Note: the PDK is modified. The flow below ran on IHP SG13G2 with a modified .lib file, in which the cells' delays, pin capacitances and power were randomly rescaled. The results are therefore not those of the original IHP SG13G2. The other PDK files (.lef, .gds, wire RC) are unchanged.

<file path="src/rtl/muldiv_unit.sv">
// muldiv_unit: multi-cycle MULT/MULTU/DIV/DIVU unit for EXE; holds {HI,LO} until the stage advances.
// Define MUL_ACC_EN to add MADD/MADDU/MSUB/MSUBU (accumulate onto the captured hilo_i).
module muldiv_unit #(
   parameter int MUL_STAGES = 2,
   parameter int DIV_ITERS  = 32
) (
   input  logic        clk,
   input  logic        resetn,
   input  logic        start_i,
   input  logic [3:0]  op_i,
   input  logic [31:0] src_a_i,
   input  logic [31:0] src_b_i,
   input  logic [63:0] hilo_i,
   input  logic        cancel_i,
   input  logic        advance_i,
   output logic        busy_o,
   output logic        result_valid_o,
   output logic [31:0] hi_o,
   output logic [31:0] lo_o
);
   typedef enum logic [1:0] {IDLE, MUL, DIV, DONE} state_e;
   state_e state_q, state_d;
   logic [5:0] cnt_q, cnt_d;
   logic is_mul, is_div, is_acc, sgn, launch, mul_last, lat1;
   logic div_q, nq_q, nr_q, dz_q;
   logic signed [65:0] prod;
   logic [63:0] mp_q [MUL_STAGES];
   logic [63:0] res;
   logic [31:0] rem_q, rem_d, dvd_q, dvd_d, dvs_q, dvs_d;
   logic [31:0] mag_a, mag_b, s_rem, s_dvd, s_dvs;
   logic [32:0] shl, diff;
   logic unused_prod;

   assign is_div = op_i == 4'd3 || op_i == 4'd4;
`ifdef MUL_ACC_EN
   assign is_acc = op_i >= 4'd5 && op_i <= 4'd8;
`else
   assign is_acc = 1'b0;
`endif
   assign is_mul = op_i == 4'd1 || op_i == 4'd2 || is_acc;
   assign sgn    = op_i == 4'd1 || op_i == 4'd3 || op_i == 4'd5 || op_i == 4'd7;
   assign launch = state_q == IDLE && start_i && !cancel_i && (is_mul || is_div);
   // Cancel drops busy in the same cycle so the controller can take the flush
   assign busy_o         = !cancel_i && (launch || state_q == MUL || state_q == DIV);
   assign result_valid_o = !cancel_i && state_q == DONE;

   assign prod = $signed({sgn & src_a_i[31], src_a_i}) * $signed({sgn & src_b_i[31], src_b_i});
   assign unused_prod = ^prod[65:64];

   always_ff @(posedge clk or negedge resetn) begin
      if (!resetn) begin
         for (int i = 0; i < MUL_STAGES; i++) mp_q[i] <= '0;
      end else begin
         if (launch && is_mul) mp_q[0] <= prod[63:0];
         for (int i = 1; i < MUL_STAGES; i++) mp_q[i] <= mp_q[i-1];
      end
   end

`ifdef MUL_ACC_EN
   logic acc_q, sub_q;
   logic [63:0] hilo_q, accr_q;
   always_ff @(posedge clk or negedge resetn) begin
      if (!resetn) begin
         acc_q  <= 1'b0;
         sub_q  <= 1'b0;
         hilo_q <= '0;
         accr_q <= '0;
      end else begin
         if (launch) begin
            acc_q  <= is_acc;
            sub_q  <= op_i == 4'd7 || op_i == 4'd8;
            hilo_q <= hilo_i;
         end
         if (state_q == MUL) accr_q <= sub_q ? hilo_q - mp_q[MUL_STAGES-1] : hilo_q + mp_q[MUL_STAGES-1];
      end
   end
   assign mul_last = cnt_q == (acc_q ? 6'(MUL_STAGES) : 6'(MUL_STAGES - 1));
   assign lat1     = !is_acc && MUL_STAGES == 1;
   assign res      = div_q ? {rem_q, dvd_q} : acc_q ? accr_q : mp_q[MUL_STAGES-1];
`else
   logic unused_hilo;
   assign unused_hilo = ^hilo_i;
   assign mul_last = cnt_q == 6'(MUL_STAGES - 1);
   assign lat1     = MUL_STAGES == 1;
   assign res      = div_q ? {rem_q, dvd_q} : mp_q[MUL_STAGES-1];
`endif
   assign {hi_o, lo_o} = state_q == DONE ? res : 64'd0;

   // Restoring divide on magnitudes; the first step runs on the raw inputs in the launch cycle
   assign mag_a = sgn && src_a_i[31] ? -src_a_i : src_a_i;
   assign mag_b = sgn && src_b_i[31] ? -src_b_i : src_b_i;
   assign s_rem = state_q == DIV ? rem_q : 32'd0;
   assign s_dvd = state_q == DIV ? dvd_q : mag_a;
   assign s_dvs = state_q == DIV ? dvs_q : mag_b;
   assign shl   = {s_rem, s_dvd[31]};
   assign diff  = shl - {1'b0, s_dvs};

   always_comb begin
      rem_d = rem_q;
      dvd_d = dvd_q;
      dvs_d = launch ? mag_b : dvs_q;
      if (state_q == DIV && cnt_q == 6'(DIV_ITERS)) begin
         rem_d = nr_q ? -rem_q : rem_q;
         dvd_d = dz_q ? 32'hFFFF_FFFF : nq_q ? -dvd_q : dvd_q;
      end else if ((launch && is_div) || state_q == DIV) begin
         rem_d = diff[32] ? shl[31:0] : diff[31:0];
         dvd_d = {s_dvd[30:0], !diff[32]};
      end
   end

   always_comb begin
      state_d = state_q;
      cnt_d   = '0;
      if (cancel_i) state_d = IDLE;
      else begin
         case (state_q)
            IDLE: if (launch) begin
               state_d = is_div ? DIV : lat1 ? DONE : MUL;
               cnt_d   = 6'd1;
            end
            MUL: begin
               state_d = mul_last ? DONE : MUL;
               cnt_d   = cnt_q + 6'd1;
            end
            DIV: begin
               state_d = cnt_q == 6'(DIV_ITERS) ? DONE : DIV;
               cnt_d   = cnt_q + 6'd1;
            end
            default: state_d = advance_i ? IDLE : DONE;
         endcase
      end
   end

   always_ff @(posedge clk or negedge resetn) begin
      if (!resetn) begin
         state_q <= IDLE;
         cnt_q   <= '0;
         rem_q   <= '0;
         dvd_q   <= '0;
         dvs_q   <= '0;
         div_q   <= 1'b0;
         nq_q    <= 1'b0;
         nr_q    <= 1'b0;
         dz_q    <= 1'b0;
      end else begin
         state_q <= state_d;
         cnt_q   <= cnt_d;
         rem_q   <= rem_d;
         dvd_q   <= dvd_d;
         dvs_q   <= dvs_d;
         if (launch) begin
            div_q <= is_div;
            nq_q  <= sgn & (src_a_i[31] ^ src_b_i[31]);
            nr_q  <= sgn & src_a_i[31];
            dz_q  <= src_b_i == 32'd0;
         end
      end
   end
endmodule
</file>
<file path="config.mk">
export PLATFORM = ihp-sg13g2
export DESIGN_NAME = muldiv_unit
export DESIGN_NICKNAME = d
export VERILOG_FILES = /design/src/rtl/muldiv_unit.sv
export SDC_FILE = /design/constraint.sdc
export NUM_CORES = 2
export LEC_CHECK = 0
export ABC_AREA = 1
export BUFFER_PORTS_ARGS = -buffer_cell sg13g2_buf_4
export CELL_PAD_IN_SITES_DETAIL_PLACEMENT = 1
export CELL_PAD_IN_SITES_GLOBAL_PLACEMENT = 1
export CORE_MARGIN = 25
export CORE_UTILIZATION = 49
export DETAILED_ROUTE_END_ITERATION = 8
export LIB_FILES = /design/modified/sg13g2_stdcell_typ_1p20V_25C.lib
export PLACE_DENSITY_LB_ADDON = 0.1
export SYNTH_ARGS = -nofsm -noshare
export SYNTH_HDL_FRONTEND = slang
export SYNTH_SLANG_ARGS = --single-unit
</file>
<file path="constraint.sdc">
create_clock -name clk -period 8.6 [get_ports clk]
set_input_delay 1.72 -clock clk [delete_from_list [all_inputs] [get_ports clk]]
set_output_delay 1.72 -clock clk [all_outputs]
set_load 0.05 [all_outputs]
</file>
<file path="ihp-sg13g2_excerpts/config.mk">
# From ihp-sg13g2/config.mk (excerpt)
# A value set with ?= is a default, which the design's own settings replace.
export DONT_USE_CELLS += \
sg13g2_lgcp_1 \
sg13g2_sighold \
sg13g2_slgcp_1 \
sg13g2_dfrbp_2
export IO_PLACER_V ?= Metal2
export IO_PLACER_H ?= Metal3
export MIN_ROUTING_LAYER    ?= Metal2
export MAX_ROUTING_LAYER    ?= Metal5
</file>
<file path="ihp-sg13g2_excerpts/tech.lef">
# From ihp-sg13g2/lef/sg13g2_tech.lef (excerpt)
LAYER Metal2
  TYPE ROUTING ;
  DIRECTION VERTICAL ;
  PITCH 0.48 ;
  WIDTH 0.20 ;
END Metal2
LAYER Metal3
  TYPE ROUTING ;
  DIRECTION HORIZONTAL ;
  PITCH 0.42 ;
  WIDTH 0.20 ;
END Metal3
LAYER Metal4
  TYPE ROUTING ;
  DIRECTION VERTICAL ;
  PITCH 0.48 ;
  WIDTH 0.20 ;
END Metal4
LAYER Metal5
  TYPE ROUTING ;
  DIRECTION HORIZONTAL ;
  PITCH 0.42 ;
  WIDTH 0.20 ;
END Metal5
# From ihp-sg13g2/lef/sg13g2_stdcell.lef (excerpt)
SITE CoreSite
  CLASS CORE ;
  SIZE 0.48 BY 3.78 ;
END CoreSite
</file>
<file path="ihp-sg13g2_excerpts/setRC.tcl">
# From ihp-sg13g2/setRC.tcl (excerpt)
# kohm/um and pF/um, for estimates until the routed wires are extracted.
set_layer_rc -layer Metal2 -resistance 2.53519E-03 -capacitance 1.69121E-04
set_layer_rc -layer Metal3 -resistance 1.54329E-03 -capacitance 1.82832E-04
set_layer_rc -layer Metal4 -resistance 6.31424E-04 -capacitance 1.66454E-04
set_layer_rc -layer Metal5 -resistance 6.84051E-04 -capacitance 8.57431E-05
set_wire_rc -signal -resistance 2.07259E-03 -capacitance 1.73072E-04
set_wire_rc -clock -resistance 2.48603E-03 -capacitance 1.44812E-04
</file>
<file path="ihp-sg13g2_excerpts/modified/cells.lib">
/* modified .lib (not the original values) */
/* Excerpt of the modified library that the flow read. It holds, for a selection of cell families,
   the type with the most instances after synthesis. Some cells of the worst setup path after
   synthesis are included. Some of that path's arcs have their delay table, with only the index
   points near the path's slews and loads. Where several tables fit an arc's edges, the slowest sets
   its delay; tables that set no delay on this path are left out. Further tables are examples, with
   their first few index points only. Other cells, attributes and tables are omitted. */
/* /design/modified/sg13g2_stdcell_typ_1p20V_25C.lib (modified) */
library (sg13g2_stdcell_typ_1p20V_25C) {
  delay_model : table_lookup;
  capacitive_load_unit (1,pf);
  leakage_power_unit : "1pW";
  time_unit : "1ns";
  voltage_unit : "1V";
  nom_voltage : 1.2;
  power_lut_template (POWER_7x7ds1) {
    variable_1 : input_transition_time;
    variable_2 : total_output_net_capacitance;
  }
  lu_table_template (TIMING_DELAY_7x7ds1) {
    variable_1 : input_net_transition;
    variable_2 : total_output_net_capacitance;
  }
  cell (sg13g2_a21oi_1) {
    area : 9.072;
    cell_leakage_power : 88.1473;
    pin (Y) {
      direction : "output";
      function : "!((A1*A2)+B1)";
      internal_power () {
        related_pin : "B1";
        rise_power (POWER_7x7ds1) {
          index_1 ("0.0186, 0.0966, 0.174");
          index_2 ("0.001, 0.0234");
          values ( \
            "0.00429932, 0.00515713", \
            "0.00418536, 0.00468002", \
            "0.00448059, 0.00453326" \
          );
        }
      }
    }
    pin (A1) {
      direction : "input";
      capacitance : 0.00241114;
      rise_capacitance : 0.00238874;
      fall_capacitance : 0.00243354;
    }
    pin (A2) {
      direction : "input";
      capacitance : 0.00243959;
      rise_capacitance : 0.00247666;
      fall_capacitance : 0.00240253;
    }
    pin (B1) {
      direction : "input";
      capacitance : 0.00230263;
      rise_capacitance : 0.00235904;
      fall_capacitance : 0.00224623;
    }
  }
  cell (sg13g2_a21oi_2) {
    area : 14.5152;
    pin (Y) {
      direction : "output";
      function : "!((A1*A2)+B1)";
      timing () {
        related_pin : "B1";
        timing_sense : negative_unate;
        timing_type : combinational;
        when : "(A1 * !A2)";
        cell_rise (TIMING_DELAY_7x7ds1) {
          index_1 ("0.0186, 0.0966");
          index_2 ("0.001, 0.0468");
          values ( \
            "0.0313554, 0.138214", \
            "0.0515224, 0.165699" \
          );
        }
      }
    }
    pin (A1) {
      direction : "input";
      capacitance : 0.00465043;
      rise_capacitance : 0.00460649;
      fall_capacitance : 0.00469437;
    }
    pin (A2) {
      direction : "input";
      capacitance : 0.00486422;
      rise_capacitance : 0.00493709;
      fall_capacitance : 0.00479136;
    }
    pin (B1) {
      direction : "input";
      capacitance : 0.00451209;
      rise_capacitance : 0.00462532;
      fall_capacitance : 0.00439885;
    }
  }
  cell (sg13g2_and2_1) {
    area : 9.072;
    cell_leakage_power : 61.9245;
    pin (X) {
      direction : "output";
      function : "(A*B)";
      timing () {
        related_pin : "A";
        timing_sense : positive_unate;
        timing_type : combinational;
        cell_rise (TIMING_DELAY_7x7ds1) {
          index_1 ("0.0186, 0.0966");
          index_2 ("0.001, 0.0234, 0.039");
          values ( \
            "0.0822089, 0.167502, 0.221693", \
            "0.122124, 0.208624, 0.262721" \
          );
        }
      }
    }
    pin (A) {
      direction : "input";
      capacitance : 0.00282224;
      rise_capacitance : 0.00282425;
      fall_capacitance : 0.00282022;
    }
    pin (B) {
      direction : "input";
      capacitance : 0.00281509;
      rise_capacitance : 0.00287434;
      fall_capacitance : 0.00275584;
    }
  }
  cell (sg13g2_buf_1) {
    area : 7.2576;
    cell_leakage_power : 83.8409;
    pin (X) {
      direction : "output";
      function : "A";
    }
    pin (A) {
      direction : "input";
      capacitance : 0.00203705;
      rise_capacitance : 0.00206346;
      fall_capacitance : 0.00201065;
    }
  }
  cell (sg13g2_buf_2) {
    area : 9.072;
    pin (X) {
      direction : "output";
      function : "A";
      timing () {
        related_pin : "A";
        timing_sense : positive_unate;
        timing_type : combinational;
        cell_rise (TIMING_DELAY_7x7ds1) {
          index_1 ("0.0186, 0.0966, 0.174");
          index_2 ("0.001, 0.0468");
          values ( \
            "0.0627965, 0.141346", \
            "0.104729, 0.18449", \
            "0.131861, 0.21328" \
          );
        }
      }
    }
    pin (A) {
      direction : "input";
      capacitance : 0.00235733;
      rise_capacitance : 0.0023967;
      fall_capacitance : 0.00231797;
    }
  }
  cell (sg13g2_dfrbpq_1) {
    area : 48.9888;
    cell_leakage_power : 270.573;
    pin (Q) {
      direction : "output";
      function : "IQ";
      timing () {
        related_pin : "CLK";
        timing_sense : non_unate;
        timing_type : rising_edge;
        cell_rise (TIMING_DELAY_7x7ds1) {
          index_1 ("0.0186, 0.0966");
          index_2 ("0.001, 0.0234");
          values ( \
            "0.137555, 0.194969", \
            "0.170617, 0.228538" \
          );
        }
      }
    }
    pin (CLK) {
      direction : "input";
      capacitance : 0.0026035;
      rise_capacitance : 0.00279119;
      fall_capacitance : 0.00238453;
    }
    pin (D) {
      direction : "input";
      capacitance : 0.00133444;
      rise_capacitance : 0.00132496;
      fall_capacitance : 0.00134394;
    }
    pin (RESET_B) {
      direction : "input";
      capacitance : 0.00478146;
      rise_capacitance : 0.00479079;
      fall_capacitance : 0.00477368;
    }
    ff (IQ,IQN) {
      clear : "RESET_B'";
      clocked_on : "CLK";
      next_state : "D";
    }
  }
  cell (sg13g2_inv_1) {
    area : 5.4432;
    cell_leakage_power : 29.6115;
    pin (Y) {
      direction : "output";
      function : "!(A)";
    }
    pin (A) {
      direction : "input";
      capacitance : 0.00215059;
      rise_capacitance : 0.0021894;
      fall_capacitance : 0.00211178;
    }
  }
  cell (sg13g2_inv_4) {
    area : 10.8864;
    pin (Y) {
      direction : "output";
      function : "!(A)";
      timing () {
        related_pin : "A";
        timing_sense : negative_unate;
        timing_type : combinational;
        cell_fall (TIMING_DELAY_7x7ds1) {
          index_1 ("0.0186, 0.0966, 0.174");
          index_2 ("0.001, 0.0936, 0.156");
          values ( \
            "0.020656, 0.0915852, 0.135818", \
            "0.040615, 0.14945, 0.197569", \
            "0.0507161, 0.192566, 0.249386" \
          );
        }
      }
    }
    pin (A) {
      direction : "input";
      capacitance : 0.00841583;
      rise_capacitance : 0.00856673;
      fall_capacitance : 0.00826485;
    }
  }
  cell (sg13g2_mux2_1) {
    area : 18.144;
    cell_leakage_power : 113.316;
    pin (X) {
      direction : "output";
      function : "(!S*A0)+(S*A1)";
      timing () {
        related_pin : "A0";
        timing_sense : positive_unate;
        timing_type : combinational;
        cell_rise (TIMING_DELAY_7x7ds1) {
          index_1 ("0.0186, 0.0966");
          index_2 ("0.001, 0.0234, 0.039");
          values ( \
            "0.0660981, 0.125182, 0.16232", \
            "0.0958103, 0.155173, 0.192392" \
          );
        }
      }
    }
    pin (A0) {
      direction : "input";
      capacitance : 0.00225225;
      rise_capacitance : 0.00228664;
      fall_capacitance : 0.00221784;
    }
    pin (A1) {
      direction : "input";
      capacitance : 0.00233653;
      rise_capacitance : 0.00237079;
      fall_capacitance : 0.00230228;
    }
    pin (S) {
      direction : "input";
      capacitance : 0.00409075;
      rise_capacitance : 0.00412824;
      fall_capacitance : 0.00405326;
    }
  }
  cell (sg13g2_nand2_1) {
    area : 7.2576;
    cell_leakage_power : 55.247;
    pin (Y) {
      direction : "output";
      function : "!(A*B)";
      internal_power () {
        related_pin : "B";
        rise_power (POWER_7x7ds1) {
          index_1 ("0.0186, 0.0966, 0.174");
          index_2 ("0.001, 0.0234");
          values ( \
            "0.00226342, 0.00243461", \
            "0.00208641, 0.00227666", \
            "0.0022214, 0.0022051" \
          );
        }
      }
    }
    pin (A) {
      direction : "input";
      capacitance : 0.00320338;
      rise_capacitance : 0.00324968;
      fall_capacitance : 0.00315708;
    }
    pin (B) {
      direction : "input";
      capacitance : 0.00330571;
      rise_capacitance : 0.00343659;
      fall_capacitance : 0.00317482;
    }
  }
  cell (sg13g2_nand2_2) {
    area : 10.8864;
    pin (Y) {
      direction : "output";
      function : "!(A*B)";
      timing () {
        related_pin : "A";
        timing_sense : negative_unate;
        timing_type : combinational;
        cell_fall (TIMING_DELAY_7x7ds1) {
          index_1 ("0.0966, 0.174, 0.3294");
          index_2 ("0.001, 0.0468");
          values ( \
            "0.0622902, 0.217453", \
            "0.077388, 0.263479", \
            "0.0977094, 0.335894" \
          );
        }
      }
    }
    pin (A) {
      direction : "input";
      capacitance : 0.0062067;
      rise_capacitance : 0.00630948;
      fall_capacitance : 0.00610392;
    }
    pin (B) {
      direction : "input";
      capacitance : 0.00634157;
      rise_capacitance : 0.00660706;
      fall_capacitance : 0.00607608;
    }
  }
  cell (sg13g2_nor2_1) {
    area : 7.2576;
    cell_leakage_power : 41.4618;
    pin (Y) {
      direction : "output";
      function : "!(A+B)";
    }
    pin (A) {
      direction : "input";
      capacitance : 0.00331434;
      rise_capacitance : 0.00328328;
      fall_capacitance : 0.00334541;
    }
    pin (B) {
      direction : "input";
      capacitance : 0.00318178;
      rise_capacitance : 0.00326212;
      fall_capacitance : 0.00310142;
    }
  }
  cell (sg13g2_nor2_2) {
    area : 10.8864;
    pin (Y) {
      direction : "output";
      function : "!(A+B)";
      timing () {
        related_pin : "B";
        timing_sense : negative_unate;
        timing_type : combinational;
        cell_fall (TIMING_DELAY_7x7ds1) {
          index_1 ("0.0966, 0.174, 0.3294");
          index_2 ("0.001, 0.0234");
          values ( \
            "0.0537003, 0.120999", \
            "0.0675287, 0.156881", \
            "0.0842034, 0.208992" \
          );
        }
      }
    }
    pin (A) {
      direction : "input";
      capacitance : 0.00632562;
      rise_capacitance : 0.00627578;
      fall_capacitance : 0.00637545;
    }
    pin (B) {
      direction : "input";
      capacitance : 0.00610871;
      rise_capacitance : 0.00626872;
      fall_capacitance : 0.00594869;
    }
  }
  cell (sg13g2_o21ai_1) {
    area : 9.072;
    cell_leakage_power : 88.648;
    pin (Y) {
      direction : "output";
      function : "!((A1+A2)*B1)";
      timing () {
        related_pin : "A2";
        timing_sense : negative_unate;
        timing_type : combinational;
        cell_rise (TIMING_DELAY_7x7ds1) {
          index_1 ("0.0186, 0.0966, 0.174");
          index_2 ("0.001, 0.0234, 0.039");
          values ( \
            "0.0590686, 0.218528, 0.326973", \
            "0.0887764, 0.254512, 0.363313", \
            "0.109627, 0.289663, 0.398907" \
          );
        }
      }
    }
    pin (A1) {
      direction : "input";
      capacitance : 0.00273096;
      rise_capacitance : 0.00280599;
      fall_capacitance : 0.00265593;
    }
    pin (A2) {
      direction : "input";
      capacitance : 0.00270589;
      rise_capacitance : 0.00285731;
      fall_capacitance : 0.00255446;
    }
    pin (B1) {
      direction : "input";
      capacitance : 0.0025998;
      rise_capacitance : 0.00267269;
      fall_capacitance : 0.00252691;
    }
  }
  cell (sg13g2_or2_1) {
    area : 9.072;
    cell_leakage_power : 70.0859;
    pin (X) {
      direction : "output";
      function : "(A+B)";
      timing () {
        related_pin : "A";
        timing_sense : positive_unate;
        timing_type : combinational;
        cell_rise (TIMING_DELAY_7x7ds1) {
          index_1 ("0.0186, 0.0966, 0.174");
          index_2 ("0.001, 0.0234, 0.039");
          values ( \
            "0.059185, 0.128458, 0.174063", \
            "0.0982069, 0.168029, 0.21369", \
            "0.123372, 0.194107, 0.239724" \
          );
        }
      }
    }
    pin (A) {
      direction : "input";
      capacitance : 0.00232062;
      rise_capacitance : 0.00231174;
      fall_capacitance : 0.0023295;
    }
    pin (B) {
      direction : "input";
      capacitance : 0.00215929;
      rise_capacitance : 0.00220802;
      fall_capacitance : 0.00211055;
    }
  }
  cell (sg13g2_xnor2_1) {
    area : 14.5152;
    cell_leakage_power : 97.3835;
    pin (Y) {
      direction : "output";
      function : "!(A^B)";
      timing () {
        related_pin : "A";
        timing_sense : positive_unate;
        timing_type : combinational;
        when : "B";
        cell_rise (TIMING_DELAY_7x7ds1) {
          index_1 ("0.0966, 0.174");
          index_2 ("0.001, 0.0234, 0.039");
          values ( \
            "0.139239, 0.23165, 0.289902", \
            "0.167641, 0.26154, 0.320017" \
          );
        }
      }
      internal_power () {
        related_pin : "B";
        rise_power (POWER_7x7ds1) {
          index_1 ("0.0186, 0.0966, 0.174");
          index_2 ("0.001, 0.0234");
          values ( \
            "0.0106592, 0.0106149", \
            "0.0102074, 0.0104187", \
            "0.0102149, 0.0104373" \
          );
        }
      }
    }
    pin (A) {
      direction : "input";
      capacitance : 0.00590288;
      rise_capacitance : 0.00593773;
      fall_capacitance : 0.00586803;
    }
    pin (B) {
      direction : "input";
      capacitance : 0.00534273;
      rise_capacitance : 0.00536509;
      fall_capacitance : 0.00532036;
    }
  }
}
</file>
(results with the modified .lib)
## Yosys cells after proc, flatten, opt, wreduce, memory -nomap -nowiden

Cells that the tools add are included.

- $mul: 1
- Bitwise gates (word level): 4
- Add/subtract/negate cells: 6
- Equality and inequality tests: 14
- Reduce and logical (&&, ||, !) cells: 27
- Muxes and demuxes: 25

Operators with widths:

| kind | count |
|---|---|
| $mux W32 | 13 |
| $mux W64 | 2 |
| $neg A32 Y32 | 4 |
| $mul A33 B33 Y64 | 1 |
| $sub A33 B32 Y33 | 1 |
| $logic_not A32 Y1 | 1 |
| $eq A4 B3 Y1 const B | 3 |
| $pmux W6 S2 | 1 |
| $logic_and A1 B1 Y1 | 10 |
| $mux W2 | 5 |
| $logic_or A1 B1 Y1 | 9 |
| $eq A4 B2 Y1 const B | 2 |
| $add A6 B1 Y6 const B | 1 |
| $eq A6 B1 Y1 const B | 1 |
| $eq A6 B6 Y1 const B | 1 |
| $mux W6 | 1 |
| $ne A3 B3 Y1 const B | 2 |
| $pmux W2 S3 | 1 |
| $eq A2 B2 Y1 const B | 2 |
| $eq A4 B1 Y1 const B | 1 |
| $reduce_and A2 Y1 | 2 |
| $and A1 B1 Y1 | 3 |
| $eq A2 B1 Y1 const B | 1 |
| $logic_not A1 Y1 | 2 |
| 6 further kinds | 7 |

- Word-level logic and storage cells: 88
- Register bits: 236
- Input bits: 137

## Logic depth before layout (Yosys ltp)

- Word-level depth: 11
- Gate-level depth with buffers: 70
- Gate-level depth less buffers: 65

## Least setup slack after synthesis

Ideal clock, no wire load.

- Path type: input to register
- Start point: input op_i[0]
- End point: register mp_q[127] in the netlist's numbering
- Arrival: 6.960 ns
- Stages on the path: 42
- Library setup time: 0.104 ns
- Slack: 1.536 ns
- Cell sequence: buf_16 inv_4 nor2_2 nand2_2 buf_8 buf_16 nor3_2 nor2_2 nand2_1 inv_2 nor2_1 xnor2_1 xor2_1 xnor2_1 xor2_1 xnor2_1 xor2_1 xnor2_1 [... 6 more ...] xor2_1 nor2_1 nand2b_1 nor2_1 a21oi_2 o21ai_1 a21oi_2 o21ai_1 buf_2 a21oi_2 a21oi_2 a21oi_2 o21ai_1 a21oi_2 o21ai_1 nand2_2 a21oi_2 a21oi_2

- Cells in the longest elaborated chain, start to end: 6
- Elaborated cells on any way between the ends: 17
- Those cells by class: mul (1); eq/ne (6); bitwise (2); reduce/logical (8)

Ends and longest elaborated chain:

| what | RTL line | text |
|---|---|---|
| start: declaration | 10 | `input logic [3:0] op_i,` |
| $eq A4 B1 Y1 or $eq A4 B2 Y1 (tied branches) | 40, 41, 34 |  |
| $logic_or A1 B1 Y1 (3 in series) | 41 | `assign sgn = op_i == 4'd1 \|\| op_i == 4'd3 \|\| op_i == 4'd5 \|\| op_i == 4'd7;` |
| $and A1 B1 Y1 | 47 | `assign prod = $signed({sgn & src_a_i[31], src_a_i}) * $signed({sgn & src_b_i[31], src_b_i});` |
| $mul A33 B33 Y64 | 47 |  |
| end: declaration | 27 | `logic [63:0] mp_q [MUL_STAGES];` |

Several ways; a longest one is shown, not always the timed one.
A chain may end at the register's enable or synchronous reset.

## Final worst setup path

- Start point: input op_i[0]
- End point: register mp_q[122] in the netlist's numbering

The elaborated chain is that of the path after synthesis.

## Use of the excerpt's cells after synthesis

Cells by type:

| cell | count | area of all instances (sq um) |
|---|---|---|
| inv_1 | 2,140 | 11,648.4 |
| a21oi_1 | 1,849 | 16,774.1 |
| nand2_1 | 1,738 | 12,613.7 |
| xnor2_1 | 1,308 | 18,985.9 |
| nor2_1 | 871 | 6,321.4 |
| o21ai_1 | 792 | 7,185.0 |
| buf_1 | 270 | 1,959.6 |
| dfrbpq_1 | 236 | 11,561.4 |
| buf_2 | 166 | 1,506.0 |
| nor2_2 | 75 | 816.5 |
| a21oi_2 | 71 | 1,030.6 |
| nand2_2 | 71 | 772.9 |
| and2_1 | 63 | 571.5 |
| or2_1 | 24 | 217.7 |
| mux2_1 | 19 | 344.7 |
| inv_4 | 8 | 87.1 |
| types not in the excerpt (21) | 2,114 | 26,969.9 |
| all cells | 11,815 | 119,366.4 |

## Cell delays on the worst setup path before layout

Ideal clock, no wire load.

- Path type: input to register
- Input arrival: 1.7200 ns

Arcs:

| cell | pins | edges | slew at the input (ns) | fanout | output load (pF) | cell delay (ns) | output arrival (ns) |
|---|---|---|---|---|---|---|---|
| buf_16 | A -> X | rise -> rise | 0.0000 | 5 | 0.0248 | 0.0579 | 1.7779 |
| inv_4 | A -> Y | rise -> fall | 0.0216 | 1 | 0.0060 | 0.0253 | 1.8032 |
| nor2_2 | B -> Y | fall -> rise | 0.0148 | 4 | 0.0147 | 0.0993 | 1.9025 |
| nand2_2 | A -> Y | rise -> fall | 0.1082 | 1 | 0.0076 | 0.0875 | 1.9900 |
| buf_8 | A -> X | fall -> fall | 0.0645 | 5 | 0.0386 | 0.1101 | 2.1001 |
| buf_16 | A -> X | fall -> fall | 0.0351 | 10 | 0.0606 | 0.0914 | 2.1915 |
| nor3_2 | C -> Y | fall -> rise | 0.0311 | 2 | 0.0096 | 0.1236 | 2.3150 |
| nor2_2 | B -> Y | rise -> fall | 0.1354 | 2 | 0.0063 | 0.0790 | 2.3941 |
| nand2_1 | A -> Y | fall -> rise | 0.0532 | 1 | 0.0043 | 0.0550 | 2.4491 |
| inv_2 | A -> Y | rise -> fall | 0.0446 | 2 | 0.0090 | 0.0434 | 2.4925 |
| nor2_1 | B -> Y | fall -> rise | 0.0310 | 2 | 0.0092 | 0.1228 | 2.6153 |
| xnor2_1 | A -> Y | rise -> rise | 0.1337 | 2 | 0.0079 | 0.1814 | 2.7967 |
| [... 18 more ...] | - | - | - | - | - | - | - |
| a21oi_2 | A1 -> Y | rise -> fall | 0.1374 | 2 | 0.0079 | 0.0710 | 6.1604 |
| o21ai_1 | A2 -> Y | fall -> rise | 0.0485 | 1 | 0.0024 | 0.0805 | 6.2409 |
| buf_2 | A -> X | rise -> rise | 0.0657 | 3 | 0.0125 | 0.1080 | 6.3489 |
| a21oi_2 | A1 -> Y | rise -> fall | 0.0437 | 1 | 0.0044 | 0.0410 | 6.3899 |
| a21oi_2 | B1 -> Y | fall -> rise | 0.0345 | 2 | 0.0100 | 0.0567 | 6.4466 |
| a21oi_2 | A1 -> Y | rise -> fall | 0.0544 | 2 | 0.0079 | 0.0502 | 6.4968 |
| o21ai_1 | A2 -> Y | fall -> rise | 0.0388 | 2 | 0.0100 | 0.1313 | 6.6281 |
| a21oi_2 | A1 -> Y | rise -> fall | 0.1365 | 3 | 0.0100 | 0.0752 | 6.7033 |
| o21ai_1 | A2 -> Y | fall -> rise | 0.0526 | 1 | 0.0063 | 0.1105 | 6.8137 |
| nand2_2 | A -> Y | rise -> fall | 0.1032 | 1 | 0.0047 | 0.0763 | 6.8900 |
| a21oi_2 | A1 -> Y | fall -> rise | 0.0538 | 1 | 0.0046 | 0.0506 | 6.9406 |
| a21oi_2 | B1 -> Y | rise -> fall | 0.0374 | 1 | 0.0013 | 0.0196 | 6.9603 |

- Arrival: 6.9603 ns
- Data required time: 8.4959 ns
- Slack: 1.5356 ns

(results with the modified .lib)
==> metrics.cfg <==
[synthesis]
yosysTopAreaCellShare = 0.1591
post_synth_xor_area_fraction = 0.2334
ys_ff_latch = 236
mappedNetlistNets = 11952
synth.mux.area_fraction = 0.002888
synth.yosys.warnings = 1
yosysUniqueCellTypes = 37
synth-compound-area-share = 0.2445
synth-simple-area-share = 0.2403
synth.cell_area_sq_um = 119400
synth_comb_area_leader = compound AO/OA/AOI/OAI gates
synth_sequential_area_ratio = 0.09686
ys_dominant_reg_cell = sg13g2_dfrbpq_1
synth.area.top_cells = sg13g2_xnor2_1, sg13g2_a21oi_1, sg13g2_nand2_1, sg13g2_inv_1, sg13g2_dfrbpq_1
post-synth-top-area-cell = sg13g2_xnor2_1
post_synth_inst_count = 11815
post_synth.cell_area_avg_sq_um = 10.10

[clock_tree]
cts.path.max_buffers = 3
numCtsBuffers = 39
cts_htree_levels = 3
cts_root_buf = sg13g2_buf_16
clk_transition_reported_paths_ns = 0.03
cts_tree = built
insertion_delay_ns = 0.30
cts_num_sinks = 236

[status]
violations = max-fanout violations
status = complete, but fails checks

[flow_run]
timing.max_cap.violations = 0

[die]
core_area_sq_um = 242200
fp.dieArea_sq_um = 295500
floorplan.die.height_microns = 543.6
std_cell_rows = 130
start_util = 0.4928
die_width_microns = 543.6
nWellTaps = 0
io_pins = 203

[place]
gp_congestion = 0.5282
placed_cells = 11928
place_worst_setup_slack_ns = 0.1247
io_buffers = 138
hpwl_mm = 302.2

[timing]
finalCritPeriodShare = 0.9475
max_slew_violation_total_from_the_final_report = 0
fin_worst_hold_slack_ns = 0.1788
maxSlewHeadroom = 0.7239
worst_slack_ns = 0.4513
period_minus_slack_ns = 8.149
clock.fmax_ghz = 0.1227
number_of_max_fanout_violations_in_the_final_report = 2
pin_slew_with_the_least_headroom_to_its_limit_ns = 0.6922
finClkSkew_ns = 0.01480
timing.final.setup_violations = 0
finalHoldViolations = 0

[detailed_routing]
drt-vias-per-instance = 6.062
num_vias = 72841
detail_route.wirelength_mm = 340.8
drt_pass1_iterations = 5
drt.antenna.violating_nets = 0
detail_route.drc_violations = 0
drt_iter0_markers = 4401
dr_wl_cell_microns = 28.36

[worst_hold_path]
hp-class = reg -> reg

[layout]
stdcell_count = 12016
area_growth_pct = 0.1335
final_layout_size_suffix_gt1_frac = 0.05594
final_nets = 12149
fill_cells = 20052

[grt]
number_of_global_route_vias_before_repair = 72535
antenna_found_initial = 2
grt.overflow.total = 0
grt_start_max_net_pins = 9
wire_length_of_the_first_global_routing_pass_mm = 508.3
global_route.usage.total = 0.1437

[setup_path]
worst_ep_required_ns = 8.79
cp.buffers_inverters = 15
critical_path.most_common_cell = sg13g2_xor2_1
path_max_fanout = 8
cpLargestDelayFamily = XOR/XNOR gates
critical_path.max_stage_delay_ns = 0.29
arrival_ns = 8.34
start_kind = primary input
end_kind = register
worst_path_max_delay_cell = sg13g2_xor2_1
path_type_of_the_worst_setup_path = in -> reg

## synthesized netlist by cell type, types with 18 or more instances
cell type and count:
sg13g2_a21o_1 59, sg13g2_a21oi_1 1849, sg13g2_a21oi_2 71, sg13g2_a221oi_1 35, sg13g2_a22oi_1 271, sg13g2_and2_1 63, sg13g2_buf_1 270, sg13g2_buf_16 36
sg13g2_buf_2 166, sg13g2_buf_4 91, sg13g2_buf_8 119, sg13g2_dfrbpq_1 236, sg13g2_inv_1 2140, sg13g2_inv_2 106, sg13g2_mux2_1 19, sg13g2_nand2_1 1738
sg13g2_nand2_2 71, sg13g2_nand2b_1 116, sg13g2_nand3_1 56, sg13g2_nor2_1 871, sg13g2_nor2_2 75, sg13g2_nor2b_1 493, sg13g2_nor3_1 74, sg13g2_nor3_2 18
sg13g2_o21ai_1 792, sg13g2_or2_1 24, sg13g2_xnor2_1 1308, sg13g2_xor2_1 611
## timing repair
item,CTS,global route
resized for setup,0,5
hold buffers,0,0
setup buffers,0,43
setup endpoints to repair,0,15
## final cells by class
class | instances | area (sq um) | share of cell area
multi-input combinational | 8643 | 86100 | 0.7202
antenna | 3 | 16.33 | 0.0001366
timing repair buffer | 838 | 7486 | 0.06263
sequential | 236 | 11560 | 0.09672
clock buffer | 41 | 1860 | 0.01556
clock inverter | 1 | 10.89 | 0.00009107
inverter | 2254 | 12510 | 0.1046
## logic make-up (layout without fill, tap and decap cells)
group / after synthesis / in the layout
compound gates: 3077 / 3077
mux: 19 / 19
other cells: 0 / 3
xor+xnor: 1919 / 1919
flops: 236 / 236
buf+inv: 2936 / 3134
simple gates: 3628 / 3628
## placed cells by master, fill, tap and decap left out, types with 116 or more instances in the layout
master	count
sg13g2_a21oi_1	1849
sg13g2_nor2_1	869
sg13g2_o21ai_1	792
sg13g2_inv_1	2139
sg13g2_dfrbpq_1	236
sg13g2_nor2b_1	492
sg13g2_nand2b_1	116
sg13g2_xnor2_1	1308
sg13g2_xor2_1	611
sg13g2_buf_4	150
sg13g2_nand2_1	1738
sg13g2_buf_1	578
sg13g2_a22oi_1	271
## sequential cells by signal (all words and copies together) (netlist names), 2 cells and up
signal / cells
mp_q: 128
dvd_q: 32
dvs_q: 32
rem_q: 32
cnt_q: 6
state_q: 2
## per-stage QoR
step	utilization	area, sq um	setup TNS (ns)
CTS	0.4919	119200	0
finish	0.4935	119500	0
global placement	0.4842	117300	0
floorplan	-	119400	0
global route	0.4934	119500	-0.2808
detailed placement	0.4842	117300	0
## layer usage
metal,wire length (microns),GRT usage,up-vias,share of wire
Metal3,145200,0.2241,1945,0.43
Metal5,386,0,-,0.0011
Metal1,-,-,37034,-
Metal2,174400,0.3491,33824,0.51
Metal4,20790,0.01438,38,0.061
## path summary, 6_finish.rpt
kind                       startpoint   endpoint  slack, ns  depth (start not counted)
setup / recovery              op_i[0]  mp_q[122]       0.45                         46
hold / removal               mp_q[91]   mp_q[27]       0.18                          0
setup reg to reg             dvd_q[1]  dvd_q[31]       2.50                         57
hold reg to reg              mp_q[91]   mp_q[27]       0.18                          0
max in group asynchronous      resetn   mp_q[78]       5.22                          8
min in group asynchronous      resetn  mp_q[120]       1.65                          1
## worst register-to-register path, delay by kind of cell (launching register included)
family / cells / stage delay (ns)
flops: 1 / 0.22
buf+inv: 24 / 1.86
compound gates: 3 / 0.23
xor+xnor: 1 / 0.17
simple gates: 29 / 3.52
Power is not shown: default switching activity piles up to over one toggle a cycle in this logic, so the estimate is an artifact.
